File: config.mk
export PLATFORM = ihp-sg13g2
export DESIGN_NAME = subleq_loader
export DESIGN_NICKNAME = d
export VERILOG_FILES = /design/src/rtl/subleq_pkg.sv /design/src/rtl/subleq_loader_byte_packer.sv /design/src/rtl/subleq_loader.sv
export SDC_FILE = /design/constraint.sdc
export NUM_CORES = 1
export LEC_CHECK = 0
export ABC_AREA = 0
export BUFFER_PORTS_ARGS = -buffer_cell sg13g2_buf_2
export CAP_MARGIN = 20
export CELL_PAD_IN_SITES_DETAIL_PLACEMENT = 0
export CELL_PAD_IN_SITES_GLOBAL_PLACEMENT = 1
export CORE_ASPECT_RATIO = 1.25
export CORE_MARGIN = 18
export CORE_UTILIZATION = 30
export CTS_BUF_LIST = sg13g2_buf_2 sg13g2_buf_4 sg13g2_buf_8
export CTS_CLUSTER_DIAMETER = 60
export DETAILED_ROUTE_END_ITERATION = 6
export GPL_TIMING_DRIVEN = 0
export PLACE_DENSITY_LB_ADDON = 0.25
export SLEW_MARGIN = 25
export SYNTH_ARGS = -nofsm -noshare
export SYNTH_HDL_FRONTEND = slang
export SYNTH_SLANG_ARGS = --single-unit
File: constraint.sdc
create_clock -name clk -period 2.9 [get_ports clk]
set_clock_uncertainty 0.1 [all_clocks]
set_input_delay 0.29 -clock clk [delete_from_list [all_inputs] [get_ports clk]]
set_output_delay 0.29 -clock clk [all_outputs]
set_load 0.03 [all_outputs]
File: src/rtl/subleq_pkg.sv
// Shared definitions for the subleq CPU and its boot loader.
// Holds the default memory geometry used by the datapath, the memory and the
// loader, plus the loader state encoding.
package subleq_pkg;

  localparam int WORD_W_DEF = 64;  // memory word width in bits
  localparam int ADDR_W_DEF = 10;  // memory address width in bits
  localparam int HDR_BYTES  = 8;   // the word-count header is always 64 bits

  typedef enum logic [2:0] {
    ST_IDLE  = 3'd0,
    ST_HDR   = 3'd1,
    ST_DATA  = 3'd2,
    ST_WRITE = 3'd3,
    ST_RUN   = 3'd4,
    ST_ERR   = 3'd5
  } loader_state_e;

endpackage

File: src/rtl/subleq_loader_byte_packer.sv
// byte_packer: little-endian byte-to-word packer with a byte counter.
// Ports:
//   clk, rst      clock and asynchronous active-low reset
//   clear         synchronous clear of counter and word
//   push          accept byte_data into the slot selected by the counter
//   last_idx      index of the final byte of the current word
//   byte_data     incoming byte
//   word          packed word; byte k sits at bits [8k+7:8k]
//   word_full     high when this push completes the word
module byte_packer #(
  parameter int NBYTES = 8,
  parameter int CNT_W  = (NBYTES > 1) ? $clog2(NBYTES) : 1
) (
  input  logic                  clk,
  input  logic                  rst,
  input  logic                  clear,
  input  logic                  push,
  input  logic [CNT_W-1:0]      last_idx,
  input  logic [7:0]            byte_data,
  output logic [8*NBYTES-1:0]   word,
  output logic                  word_full
);

  logic [CNT_W-1:0]    count_r;
  logic [8*NBYTES-1:0] word_r;

  // The completing push is flagged combinationally so the owner can change
  // state on the same edge that stores the final byte.
  assign word_full = push && (count_r == last_idx);
  assign word      = word_r;

  // Byte slot write and counter; the counter wraps to 0 when a word completes.
  always_ff @(posedge clk or negedge rst) begin
    if (!rst) begin
      count_r <= '0;
      word_r  <= '0;
    end else if (clear) begin
      count_r <= '0;
      word_r  <= '0;
    end else if (push) begin
      for (int k = 0; k < NBYTES; k++) begin
        if (count_r == CNT_W'(k)) begin
          word_r[8*k +: 8] <= byte_data;
        end
      end
      count_r <= word_full ? '0 : count_r + CNT_W'(1);
    end
  end

endmodule

File: src/rtl/subleq_loader.sv
// subleq_loader: boot stage that streams a program image into memory.
// Image format: 8-byte little-endian word count N, then N words of
// BYTES_PER_WORD little-endian bytes each. Words are written to addresses
// 0..N-1, after which the CPU is released from reset.
// Ports:
//   clk, rst              clock and asynchronous active-low reset
//   load_start            pulse that starts a load from IDLE, RUN or ERR
//   in_valid/in_ready     byte-stream handshake, in_data the byte
//   mem_we/addr/wdata     one-cycle memory write per packed word
//   cpu_rst               active-high CPU reset, low only in RUN
//   done                  image loaded, CPU running
//   err                   header word count larger than memory depth
module subleq_loader
  import subleq_pkg::*;
#(
  parameter int WORD_W = WORD_W_DEF,
  parameter int ADDR_W = ADDR_W_DEF
) (
  input  logic              clk,
  input  logic              rst,
  input  logic              load_start,
  input  logic              in_valid,
  input  logic [7:0]        in_data,
  output logic              in_ready,
  output logic              mem_we,
  output logic [ADDR_W-1:0] mem_addr,
  output logic [WORD_W-1:0] mem_wdata,
  output logic              cpu_rst,
  output logic              done,
  output logic              err
);

  localparam int BYTES_PER_WORD = WORD_W / 8;
  localparam int PACK_BYTES     = (BYTES_PER_WORD > HDR_BYTES) ? BYTES_PER_WORD : HDR_BYTES;
  localparam int CNT_W          = $clog2(PACK_BYTES);
  localparam int DEPTH          = 2 ** ADDR_W;

  loader_state_e         state_r, next_state_s;
  logic                  in_ready_r, mem_we_r, cpu_rst_r, done_r, err_r;
  logic [ADDR_W-1:0]     addr_r, n_last_r;
  logic                  fire_s, word_full_s, clear_s;
  logic [CNT_W-1:0]      last_idx_s;
  logic [8*PACK_BYTES-1:0] pack_word_s;
  logic [63:0]           hdr_n_s;

  assign fire_s     = in_valid && in_ready_r;
  assign last_idx_s = (state_r == ST_HDR) ? CNT_W'(HDR_BYTES - 1) : CNT_W'(BYTES_PER_WORD - 1);
  // Header value including the byte being accepted this cycle.
  assign hdr_n_s    = {in_data, pack_word_s[55:0]};

  byte_packer #(.NBYTES(PACK_BYTES), .CNT_W(CNT_W)) u_packer (
    .clk       (clk),
    .rst       (rst),
    .clear     (clear_s),
    .push      (fire_s),
    .last_idx  (last_idx_s),
    .byte_data (in_data),
    .word      (pack_word_s),
    .word_full (word_full_s)
  );

  // Next-state logic and packer clear.
  always_comb begin
    next_state_s = state_r;
    clear_s      = 1'b0;
    case (state_r)
      ST_IDLE: begin
        if (load_start) next_state_s = ST_HDR;
        else            next_state_s = ST_IDLE;
      end
      ST_HDR: begin
        if (word_full_s) begin
          if (hdr_n_s == 64'd0)            next_state_s = ST_RUN;
          else if (hdr_n_s > 64'(DEPTH))   next_state_s = ST_ERR;
          else                             next_state_s = ST_DATA;
        end else begin
          next_state_s = ST_HDR;
        end
      end
      ST_DATA: begin
        if (word_full_s) next_state_s = ST_WRITE;
        else             next_state_s = ST_DATA;
      end
      ST_WRITE: begin
        if (addr_r == n_last_r) next_state_s = ST_RUN;
        else                    next_state_s = ST_DATA;
      end
      ST_RUN: begin
        if (load_start) next_state_s = ST_HDR;
        else            next_state_s = ST_RUN;
      end
      ST_ERR: begin
        if (load_start) next_state_s = ST_HDR;
        else            next_state_s = ST_ERR;
      end
      default: next_state_s = ST_IDLE;
    endcase
    if ((next_state_s == ST_HDR) && (state_r != ST_HDR)) begin
      clear_s = 1'b1;
    end else if ((state_r == ST_WRITE) && (next_state_s == ST_DATA)) begin
      clear_s = 1'b1;
    end else begin
      clear_s = 1'b0;
    end
  end

  // State register and outputs registered from the next state.
  always_ff @(posedge clk or negedge rst) begin
    if (!rst) begin
      state_r    <= ST_IDLE;
      in_ready_r <= 1'b0;
      mem_we_r   <= 1'b0;
      cpu_rst_r  <= 1'b1;
      done_r     <= 1'b0;
      err_r      <= 1'b0;
    end else begin
      state_r    <= next_state_s;
      in_ready_r <= (next_state_s == ST_HDR) || (next_state_s == ST_DATA);
      mem_we_r   <= (next_state_s == ST_WRITE);
      cpu_rst_r  <= (next_state_s != ST_RUN);
      done_r     <= (next_state_s == ST_RUN);
      err_r      <= (next_state_s == ST_ERR);
    end
  end

  // Word index and last index. The index only advances toward another DATA
  // word, so after the final write of a full-depth image it never wraps.
  always_ff @(posedge clk or negedge rst) begin
    if (!rst) begin
      addr_r   <= '0;
      n_last_r <= '0;
    end else begin
      if ((next_state_s == ST_HDR) && (state_r != ST_HDR)) begin
        addr_r <= '0;
      end else if ((state_r == ST_WRITE) && (next_state_s == ST_DATA)) begin
        addr_r <= addr_r + ADDR_W'(1);
      end
      // N is known to be 1..DEPTH whenever DATA follows, so N-1 fits ADDR_W.
      if ((state_r == ST_HDR) && word_full_s) begin
        n_last_r <= ADDR_W'(hdr_n_s - 64'd1);
      end
    end
  end

  assign in_ready  = in_ready_r;
  assign mem_we    = mem_we_r;
  assign mem_addr  = addr_r;
  assign mem_wdata = pack_word_s[WORD_W-1:0];
  assign cpu_rst   = cpu_rst_r;
  assign done      = done_r;
  assign err       = err_r;

endmodule

==> results.json, run 1 <==
{
  "cp-end-kind": "register",
  "globalplace.congestion": 0.498,
  "multiInputGateArea_um2": 3260,
  "syn_area_um2": 8390,
  "final_cell_mix": "nand2_1, dfrbpq_1, buf_2",
  "cts_max_path_buffers": 2,
  "worstPathRequired_ns": 2.90,
  "first_global_vias": 4035,
  "via_per_inst": 6.13,
  "worstMarginPinSlew_ns": 0.510,
  "power.share.combinational": 0.303,
  "p_int_uw": 3390,
  "syn2layout_area_growth_pct": 17.1,
  "whs_ns": 0.134,
  "initial_core_util": 0.304,
  "die_h_um": 223,
  "worstHoldStart": "in_data[7]",
  "p_sw_uw": 1530,
  "rsz0062_at_grt": "false",
  "drt_wl_total_mm": 21.0,
  "hold_depth": 3,
  "synth_ff_type": "dfrbpq_1",
  "h-tree-depth": 4,
  "dieArea_um2": 41400,
  "p_leak_uw": 1.15,
  "postCtsHoldBufs": 0,
  "grt_usage": 0.0706,
  "grt_max_degree": 17,
  "num_rows": 49,
  "first_pass_iters": 4,
  "cts_setup_buffers": 0,
  "ir_worst_vdd_mv": 5.10,
  "fillCellCount": 1823,
  "slew_headroom": 0.797,
  "finalMaxSlewViolations": 0,
  "cts_tree": "done",
  "ys_warn_count": 1,
  "p_seq_frac": 0.543,
  "critPathSlowestCell": "dfrbpq_1",
  "ys_seq_elements": 95,
  "hold_viol": 0,
  "min_period_over_period": 0.702,
  "status": "complete, but fails checks",
  "arrival_ns": 2.03,
  "synth_seq_area_share": 0.554,
  "worstPathCellList": "xnor2_1 -> nand4_1 -> nor4_2 -> nor2_1 -> or2_1 -> buf_1 -> buf_4 -> buf_1 -> buf_4 -> buf_1 -> a21oi_1",
  "io_buffer_count": 82,
  "grt_antenna_before_repair": 0,
  "cts_made_buffers": 17,
  "startpoint_type": "register",
  "drt-wirelength-per-cell_um": 33.3,
  "p_clk_frac": 0.153,
  "ant_nets": 0,
  "synth_cells": 492,
  "diodes": 0,
  "cts_root_buf": "buf_8",
  "n_tap_cell": 0,
  "cp-startpoint": "mem_addr[6]$_DFFE_PN0P_",
  "maxCapViolations": 0,
  "final_area_um2": 9830,
  "crit_top_cell": "buf_1",
  "nNetsFinal": 644,
  "drv_fanout": 1,
  "drc": 0,
  "cts.clk_slew.worst_paths_ns": 0.03,
  "seq_area_um2": 4650,
  "fmax_mhz": 491,
  "yosysUniqueCellTypes": 30,
  "vias": 3870,
  "initialDrtViolationCount": 197,
  "pre_cts_ws_ns": 0.829,
  "critPathMaxFanout": 8,
  "clk_latency_ns": 0.24,
  "swShare": 0.311,
  "setup_viol": 0,
  "avgSynthCellArea_um2": 17.1,
  "hold_path_class": "input port to register",
  "reg2reg_depth": 11,
  "die_x_um": 186,
  "synthesis.nets": 504,
  "hpwlAfterDp_mm": 16.6,
  "dpl_cell_area_um2": 9420,
  "setup_tns_ns": 0,
  "violations": "max-fanout violations",
  "criticalPathCategory": "register to register",
  "critical_path.max_stage_delay_ns": 0.24,
  "io_pins": 91,
  "cts_sinks": 95,
  "cts_resized": 0,
  "grt_pass1_wl_mm": 31.3,
  "fin_crit_ns": 2.03,
  "setup_ws_ns": 0.865,
  "r2r_start": "mem_addr[6]$_DFFE_PN0P_",
  "overflow": 0,
  "final_common_cell": "nand2_1",
  "coreArea_um2": 27600,
  "power-per-cell-area_nw_per_um2": 500,
  "drive_gt1_frac": 0.204
}
[metrics by stage]
step	utilization	total power (uW)	std cells
floorplan	-	3580	492
CTS	0.355	4970	631
global route	0.355	5180	631
global placement	0.330	4160	574
detailed placement	0.341	4210	613
finish	0.355	4920	631
[synth_stat cells (all sizes together) (8+ instances only)]
| cell | number | area share |
|---|---|---|
| a21oi | 76 | 0.082 |
| buf | 34 | 0.050 |
| dfrbpq | 95 | 0.55 |
| inv | 11 | 0.0071 |
| nand2 | 116 | 0.10 |
| nand2b | 8 | 0.0086 |
| nand4 | 8 | 0.010 |
| nor2 | 41 | 0.036 |
| nor2b | 15 | 0.016 |
| nor3 | 14 | 0.018 |
| nor4 | 17 | 0.034 |
| xnor2 | 21 | 0.036 |
[worst max-delay path, delay by kind of cell, from the launching register on]
kind,cells,cell delay [ns]
buf+inv,5,0.68
simple gates,4,0.64
flops,1,0.24
xor+xnor,1,0.13
compound gates,1,0.11
[cells by family (layout without fill, tap and decap cells)]
| kind of cell | count (synthesis) | after routing | synth area share |
|---|---|---|---|
| flops | 95 | 95 | 0.554 |
| buf+inv | 45 | 184 | 0.0569 |
| simple gates | 238 | 238 | 0.246 |
| compound gates | 87 | 87 | 0.0964 |
| xor+xnor | 27 | 27 | 0.0467 |
[per-layer routing]
layer   vias to the layer above  GRT usage  wire length [um]
Metal1                     1992          -                 -
Metal5                        -          0                 0
Metal2                     1836      0.181             11700
Metal3                       42      0.109              9090
Metal4                        0          0               201
[layout make-up]
| type | instances | area share |
|---|---|---|
| sequential | 95 | 0.474 |
| multi-input combinational | 352 | 0.332 |
| timing repair buffer | 121 | 0.105 |
| buffer | 34 | 0.0425 |
| clock buffer | 17 | 0.0408 |
| inverter | 11 | 0.00609 |
| clock inverter | 1 | 0.000554 |
[registers in the layout (all words and copies together) (netlist names)]
name,count
cpu_rst,1
done,1
err,1
in_ready,1
mem_addr,10
mem_we,1
n_last_r,10
state_r,3
u_packer.count_r,3
u_packer.word,64
[path summary, 6_finish.rpt]
kind | to | slack (ns)
setup / recovery | u_packer.word[41]$_DFFE_PN0P_ | 0.87
hold / removal | u_packer.word[63]$_DFFE_PN0P_ | 0.13
setup reg to reg | u_packer.word[41]$_DFFE_PN0P_ | 0.87
hold reg to reg | n_last_r[1]$_DFFE_PN0P_ | 0.19
max in group asynchronous | u_packer.word[3]$_DFFE_PN0P_ | 1.55
min in group asynchronous | err$_DFF_PN0_ | 0.36
[power by group through the flow]
stage	Clock [uW]	Combinational [uW]	Sequential, uW
floorplan	0	584	3000
global placement	0	1470	2690
detailed placement	0	1520	2690
CTS	771	1520	2680
global route	822	1640	2720
finish	754	1490	2670
No activity file was read; power rests on OpenSTA's default activity.
==> run 2, diff against run 1 <==
clock period = 2.1 ns   (was 2.9 ns; I/O delays follow)
==> run 2 against run 1 <==
The run still ends with max-fanout violations unresolved. Critical path type unchanged. Sequential power grew 38%. Critical endpoint unchanged. Power up 38%. Combinational power rose by 38%. Core utilization hardly changed. Critical path depth stayed put. Global-route usage stayed put. Non-clock buffer count unchanged. First-iteration DRC count shrank 1.0%. Final area is essentially flat. Largest power group unchanged.
==> results.json, run 2 (synthesis results as in run 1) <==
{
  "swShare": 0.310,
  "reg2reg_depth": 11,
  "grt_antenna_before_repair": 0,
  "clk_latency_ns": 0.24,
  "cts_tree": "done",
  "via_per_inst": 6.14,
  "dieArea_um2": 41400,
  "grt_busiest_layer": "Metal2",
  "p_sw_uw": 2100,
  "h-tree-depth": 4,
  "postCtsHoldBufs": 0,
  "grtUsagemetal4": 0,
  "r2r_start": "mem_addr[6]$_DFFE_PN0P_",
  "vias": 3876,
  "final_common_cell": "nand2_1",
  "drt-wirelength-per-cell_um": 33.3,
  "fin_crit_ns": 1.90,
  "hpwlAfterDp_mm": 16.6,
  "final_area_um2": 9830,
  "hold_path_class": "input port to register",
  "p_leak_uw": 1.15,
  "nNetsFinal": 644,
  "first_global_vias": 4035,
  "drv_fanout": 1,
  "startpoint_type": "register",
  "power-per-cell-area_nw_per_um2": 690,
  "dpl_cell_area_um2": 9420,
  "die_h_um": 223,
  "worstPathRequired_ns": 2.10,
  "grt_max_degree": 17,
  "n_tap_cell": 0,
  "initial_core_util": 0.304,
  "slew_headroom": 0.795,
  "hold_viol": 0,
  "die_x_um": 186,
  "p_clk_frac": 0.153,
  "metal3_usage": 0.109,
  "ant_nets": 0,
  "arrival_ns": 1.91,
  "largest_register_ffs": 64,
  "setup_tns_ns": 0,
  "num_rows": 49,
  "io_pins": 91,
  "coreArea_um2": 27600,
  "cts_made_buffers": 17,
  "worstHoldStart": "in_data[7]",
  "violations": "max-fanout violations",
  "finalMaxSlewViolations": 0,
  "grt_pass1_wl_mm": 31.3,
  "final_cell_mix": "nand2_1, dfrbpq_1, buf_2",
  "drt_wl_total_mm": 21.0,
  "criticalPathCategory": "register to register",
  "cts_max_path_buffers": 2,
  "ir_worst_vdd_mv": 5.05,
  "maxCapViolations": 0,
  "rsz0062_at_grt": "false",
  "rrSetupSlack_ns": 0.20,
  "grt_usage": 0.0706,
  "cp-startpoint": "mem_addr[6]$_DFFE_PN0P_",
  "critPathCapture": "u_packer.word[41]$_DFFE_PN0P_",
  "drc": 0,
  "p_int_uw": 4680,
  "io_buffer_count": 82,
  "grtUsagemetal2": 0.181,
  "power.share.combinational": 0.303,
  "syn2layout_area_growth_pct": 17.1,
  "cts_sinks": 95,
  "first_pass_iters": 4,
  "status": "complete, but fails checks",
  "diodes": 0,
  "cts_root_buf": "buf_8",
  "initialDrtViolationCount": 195,
  "drive_gt1_frac": 0.209,
  "min_period_over_period": 0.906,
  "globalplace.congestion": 0.498,
  "rr_endpoint": "u_packer.word[41]$_DFFE_PN0P_",
  "cts.clk_slew.worst_paths_ns": 0.03,
  "p_seq_frac": 0.544,
  "fmax_mhz": 526,
  "overflow": 0,
  "worstMarginPinSlew_ns": 0.513,
  "critPathMaxFanout": 8,
  "fillCellCount": 1821,
  "setup_viol": 0,
  "cp-end-kind": "register"
}
## run 2: cell count changes in the layout (fill, tap and decap cells not counted)
cell   previous run  this run
buf_1            57        54
buf_2            86        89
## run 2: worst min path at each step
stage / to / cells past startpoint
6_report: u_packer.word[63]$_DFFE_PN0P_ / 3
5_1_grt: u_packer.word[63]$_DFFE_PN0P_ / 3
4_1_cts: u_packer.word[63]$_DFFE_PN0P_ / 3
3_5_place_dp: n_last_r[1]$_DFFE_PN0P_ / 2
3_3_place_gp: n_last_r[1]$_DFFE_PN0P_ / 2
2_1_floorplan: n_last_r[0]$_DFFE_PN0P_ / 2
## run 2: power by group through the flow
stage | registers [uW] | clock network [uW] | logic, uW
floorplan | 4140 | 0 | 806
global placement | 3710 | 0 | 2030
detailed placement | 3710 | 0 | 2090
CTS | 3700 | 1060 | 2100
global route | 3750 | 1130 | 2260
finish | 3690 | 1040 | 2050
## run 2: metrics by stage
stage	setup WS, ns	hold WS (ns)	cells	total power (uW)	utilization
finish	0.197	0.0531	631	6780	0.356
global route	0.0264	0.0289	631	7150	0.356
CTS	0.0167	0.0526	631	6860	0.355
detailed placement	0.0290	0.189	613	5810	0.341
global placement	0.311	0.184	574	5740	0.330
floorplan	0.590	0.170	492	4950	-
## run 2: area by class of cell
| class | count | area [um2] | share of cell area |
|---|---|---|---|
| buffer | 34 | 417 | 0.0424 |
| clock buffer | 17 | 401 | 0.0408 |
| clock inverter | 1 | 5.44 | 0.000554 |
| inverter | 11 | 59.9 | 0.00609 |
| multi-input combinational | 352 | 3260 | 0.332 |
| sequential | 95 | 4650 | 0.473 |
| timing repair buffer | 121 | 1030 | 0.105 |
## run 2: critical path: stages (launching register included)
cell,delay (ns)
dfrbpq_1,0.24
xnor2_1,0.13
nand4_1,0.19
nor4_2,0.20
nor2_1,0.12
or2_1,0.13
buf_1,0.10
buf_4,0.09
buf_2,0.13
buf_4,0.11
buf_2,0.13
a21oi_1,0.09
## run 2: timing repair
| item | 4_1_cts | 5_1_grt |
|---|---|---|
| setup endpoints to repair | 0 | 24 |
| setup buffers | 0 | 0 |
| endpoints found under the hold margin | 0 | 0 |
| resized for setup | 0 | 3 |
## run 2: per-layer routing
metal / wire length, um / vias up
Metal2: 11200 / 1815
Metal4: 773 / 0
Metal1: - / 1992
Metal5: 0 / -
Metal3: 9040 / 69
==> run 3, diff against run 2 <==
--- a/config.mk
+++ b/config.mk
@@ -9,3 +9,3 @@
 export BUFFER_PORTS_ARGS = -buffer_cell sg13g2_buf_2
-export CAP_MARGIN = 20
+export CAP_MARGIN = 15
 export CELL_PAD_IN_SITES_DETAIL_PLACEMENT = 0
@@ -20,2 +20,3 @@
 export PLACE_DENSITY_LB_ADDON = 0.25
+export RECOVER_POWER = 50
 export SLEW_MARGIN = 25
==> constraint.sdc (replaced) <==
create_clock -name clk -period 2.1 [get_ports clk]
set_clock_uncertainty 0.1 [all_clocks]
set_input_delay 0.315 -clock clk [delete_from_list [all_inputs] [get_ports clk]]
set_output_delay 0.315 -clock clk [all_outputs]
set_load 0.03 [all_outputs]
==> run 3 against run 2 <==
The run still ends with max-fanout violations unresolved. Core utilization is 0.52 points lower. Register-to-register slack hardly changed. Final area is 1.5% lower. Routed wire length is 0.19% lower. Hold slack better by 0.10 ns. Sequential share of layout area is 0.70 points higher. Via count is 0.49% higher. Highest routed layer unchanged.
==> results.json, run 3 (synthesis results as in run 1) <==
{
  "overflow": 0,
  "routed-wl-metal4_um": 327,
  "syn2layout_area_growth_pct": 15.4,
  "slew_headroom": 0.795,
  "wl_metal2_mm": 11.6,
  "setup_viol": 0,
  "power-per-cell-area_nw_per_um2": 688,
  "rsz0062_at_grt": "false",
  "drt-wirelength-per-cell_um": 33.2,
  "drc": 0,
  "grt_max_degree": 17,
  "ir_worst_vdd_mv": 5.60,
  "die_h_um": 223,
  "cts_sinks": 95,
  "first_global_vias": 4035,
  "p_leak_uw": 1.15,
  "io_buffer_count": 82,
  "grt_antenna_before_repair": 0,
  "dpl_cell_area_um2": 9420,
  "num_rows": 49,
  "cts_setup_buffers": 0,
  "reg2reg_depth": 11,
  "drive_gt1_frac": 0.0840,
  "drv_fanout": 1,
  "dieArea_um2": 41400,
  "min_period_over_period": 0.908,
  "r2r_start": "mem_addr[6]$_DFFE_PN0P_",
  "worstHoldStart": "in_data[7]",
  "cp-startpoint": "mem_addr[6]$_DFFE_PN0P_",
  "largest_register_ffs": 64,
  "ant_nets": 0,
  "final_cell_mix": "buf_1, nand2_1, dfrbpq_1",
  "arrival_ns": 1.91,
  "n_tap_cell": 0,
  "die_x_um": 186,
  "maxCapViolations": 0,
  "grt_usage": 0.0706,
  "hold_depth": 3,
  "via_per_inst": 6.17,
  "coreArea_um2": 27600,
  "rr_endpoint": "u_packer.word[3]$_DFFE_PN0P_",
  "initialDrtViolationCount": 169,
  "routed.top_layer": "Metal4",
  "p_total_uw": 6670,
  "startpoint_type": "register",
  "rrSetupSlack_ns": 0.19,
  "initial_core_util": 0.304,
  "clk_latency_ns": 0.24,
  "hold_viol": 0,
  "cts.clk_slew.worst_paths_ns": 0.03,
  "diodes": 0,
  "fin_util": 0.350,
  "postCtsHoldBufs": 0,
  "grt_pass1_wl_mm": 31.3,
  "finalMaxSlewViolations": 0,
  "status": "complete, but fails checks",
  "criticalPathCategory": "register to register",
  "critPathMaxFanout": 8,
  "cts_root_buf": "buf_8",
  "cts_tree": "done",
  "io_pins": 91,
  "fmax_mhz": 525,
  "setup_ws_ns": 0.194,
  "hpwlAfterDp_mm": 16.6,
  "pre_cts_ws_ns": 0.0208,
  "first_pass_iters": 4,
  "vias": 3895,
  "violations": "max-fanout violations",
  "worstPathRequired_ns": 2.11,
  "whs_endpoint": "u_packer.word[63]$_DFFE_PN0P_",
  "cts_made_buffers": 17,
  "cts_max_path_buffers": 2,
  "final_common_cell": "buf_1",
  "hold_path_class": "input port to register",
  "final_area_um2": 9690,
  "nNetsFinal": 644,
  "setup_tns_ns": 0,
  "fin_crit_ns": 1.91,
  "worstMarginPinSlew_ns": 0.515,
  "h-tree-depth": 4,
  "cp-end-kind": "register",
  "globalplace.congestion": 0.498,
  "drt_wl_total_mm": 21.0,
  "route.metal3.wl_mm": 9.07
}
-- run 3: cell types whose count changed in the layout (fill, tap and decap cells not counted) --
cell   before  now
buf_1      54  133
buf_2      89   10
-- run 3: through the flow --
stage	hold slack [ns]	std cells
floorplan	0.170	492
global placement	0.184	574
detailed placement	0.189	613
CTS	0.158	631
global route	0.134	631
finish	0.157	631
-- run 3: how the worst max path moves through the flow --
stage                                         end  slack [ns]
floorplan                      in_ready$_DFF_PN0_        0.59
global placement          mem_addr[6]$_DFFE_PN0P_        0.21
detailed placement             in_ready$_DFF_PN0_        0.02
CTS                 u_packer.word[63]$_DFFE_PN0P_        0.02
global route        u_packer.word[17]$_DFFE_PN0P_        0.03
finish               u_packer.word[3]$_DFFE_PN0P_        0.19
-- run 3: what timing repair did --
action	CTS	global route
endpoints found under the setup margin	0	24
hold endpoints to repair	0	0
resized for setup	0	3
-- run 3: per-layer routing --
metal / vias to the layer above / global-route usage
Metal5: - / 0
Metal4: 0 / 0
Metal3: 51 / 0.109
Metal2: 1855 / 0.181
Metal1: 1989 / -
-- run 3: layout make-up --
| class | count | area, um2 |
|---|---|---|
| fill | 1846 | 18000 |
| sequential | 95 | 4650 |
| multi-input combinational | 352 | 3260 |
| timing repair buffer | 121 | 889 |
| buffer | 34 | 417 |
| clock buffer | 17 | 401 |
| inverter | 11 | 59.9 |
| clock inverter | 1 | 5.44 |
-- run 3: report_power, final --
part | total (uW) | switching [uW] | internal [uW]
sequential | 3690 | 376 | 3310
combinational | 1940 | 1280 | 662
clock | 1040 | 450 | 591
total | 6670 | 2100 | 4560
-- run 3: critical path, stage by stage, from the launching register on --
cell and delay [ns]:
dfrbpq_1 0.24, xnor2_1 0.13, nand4_1 0.19, nor4_2 0.21, nor2_1 0.12, or2_1 0.13, buf_1 0.10, buf_4 0.09
buf_2 0.13, buf_4 0.10, buf_1 0.16, nor2_1 0.08
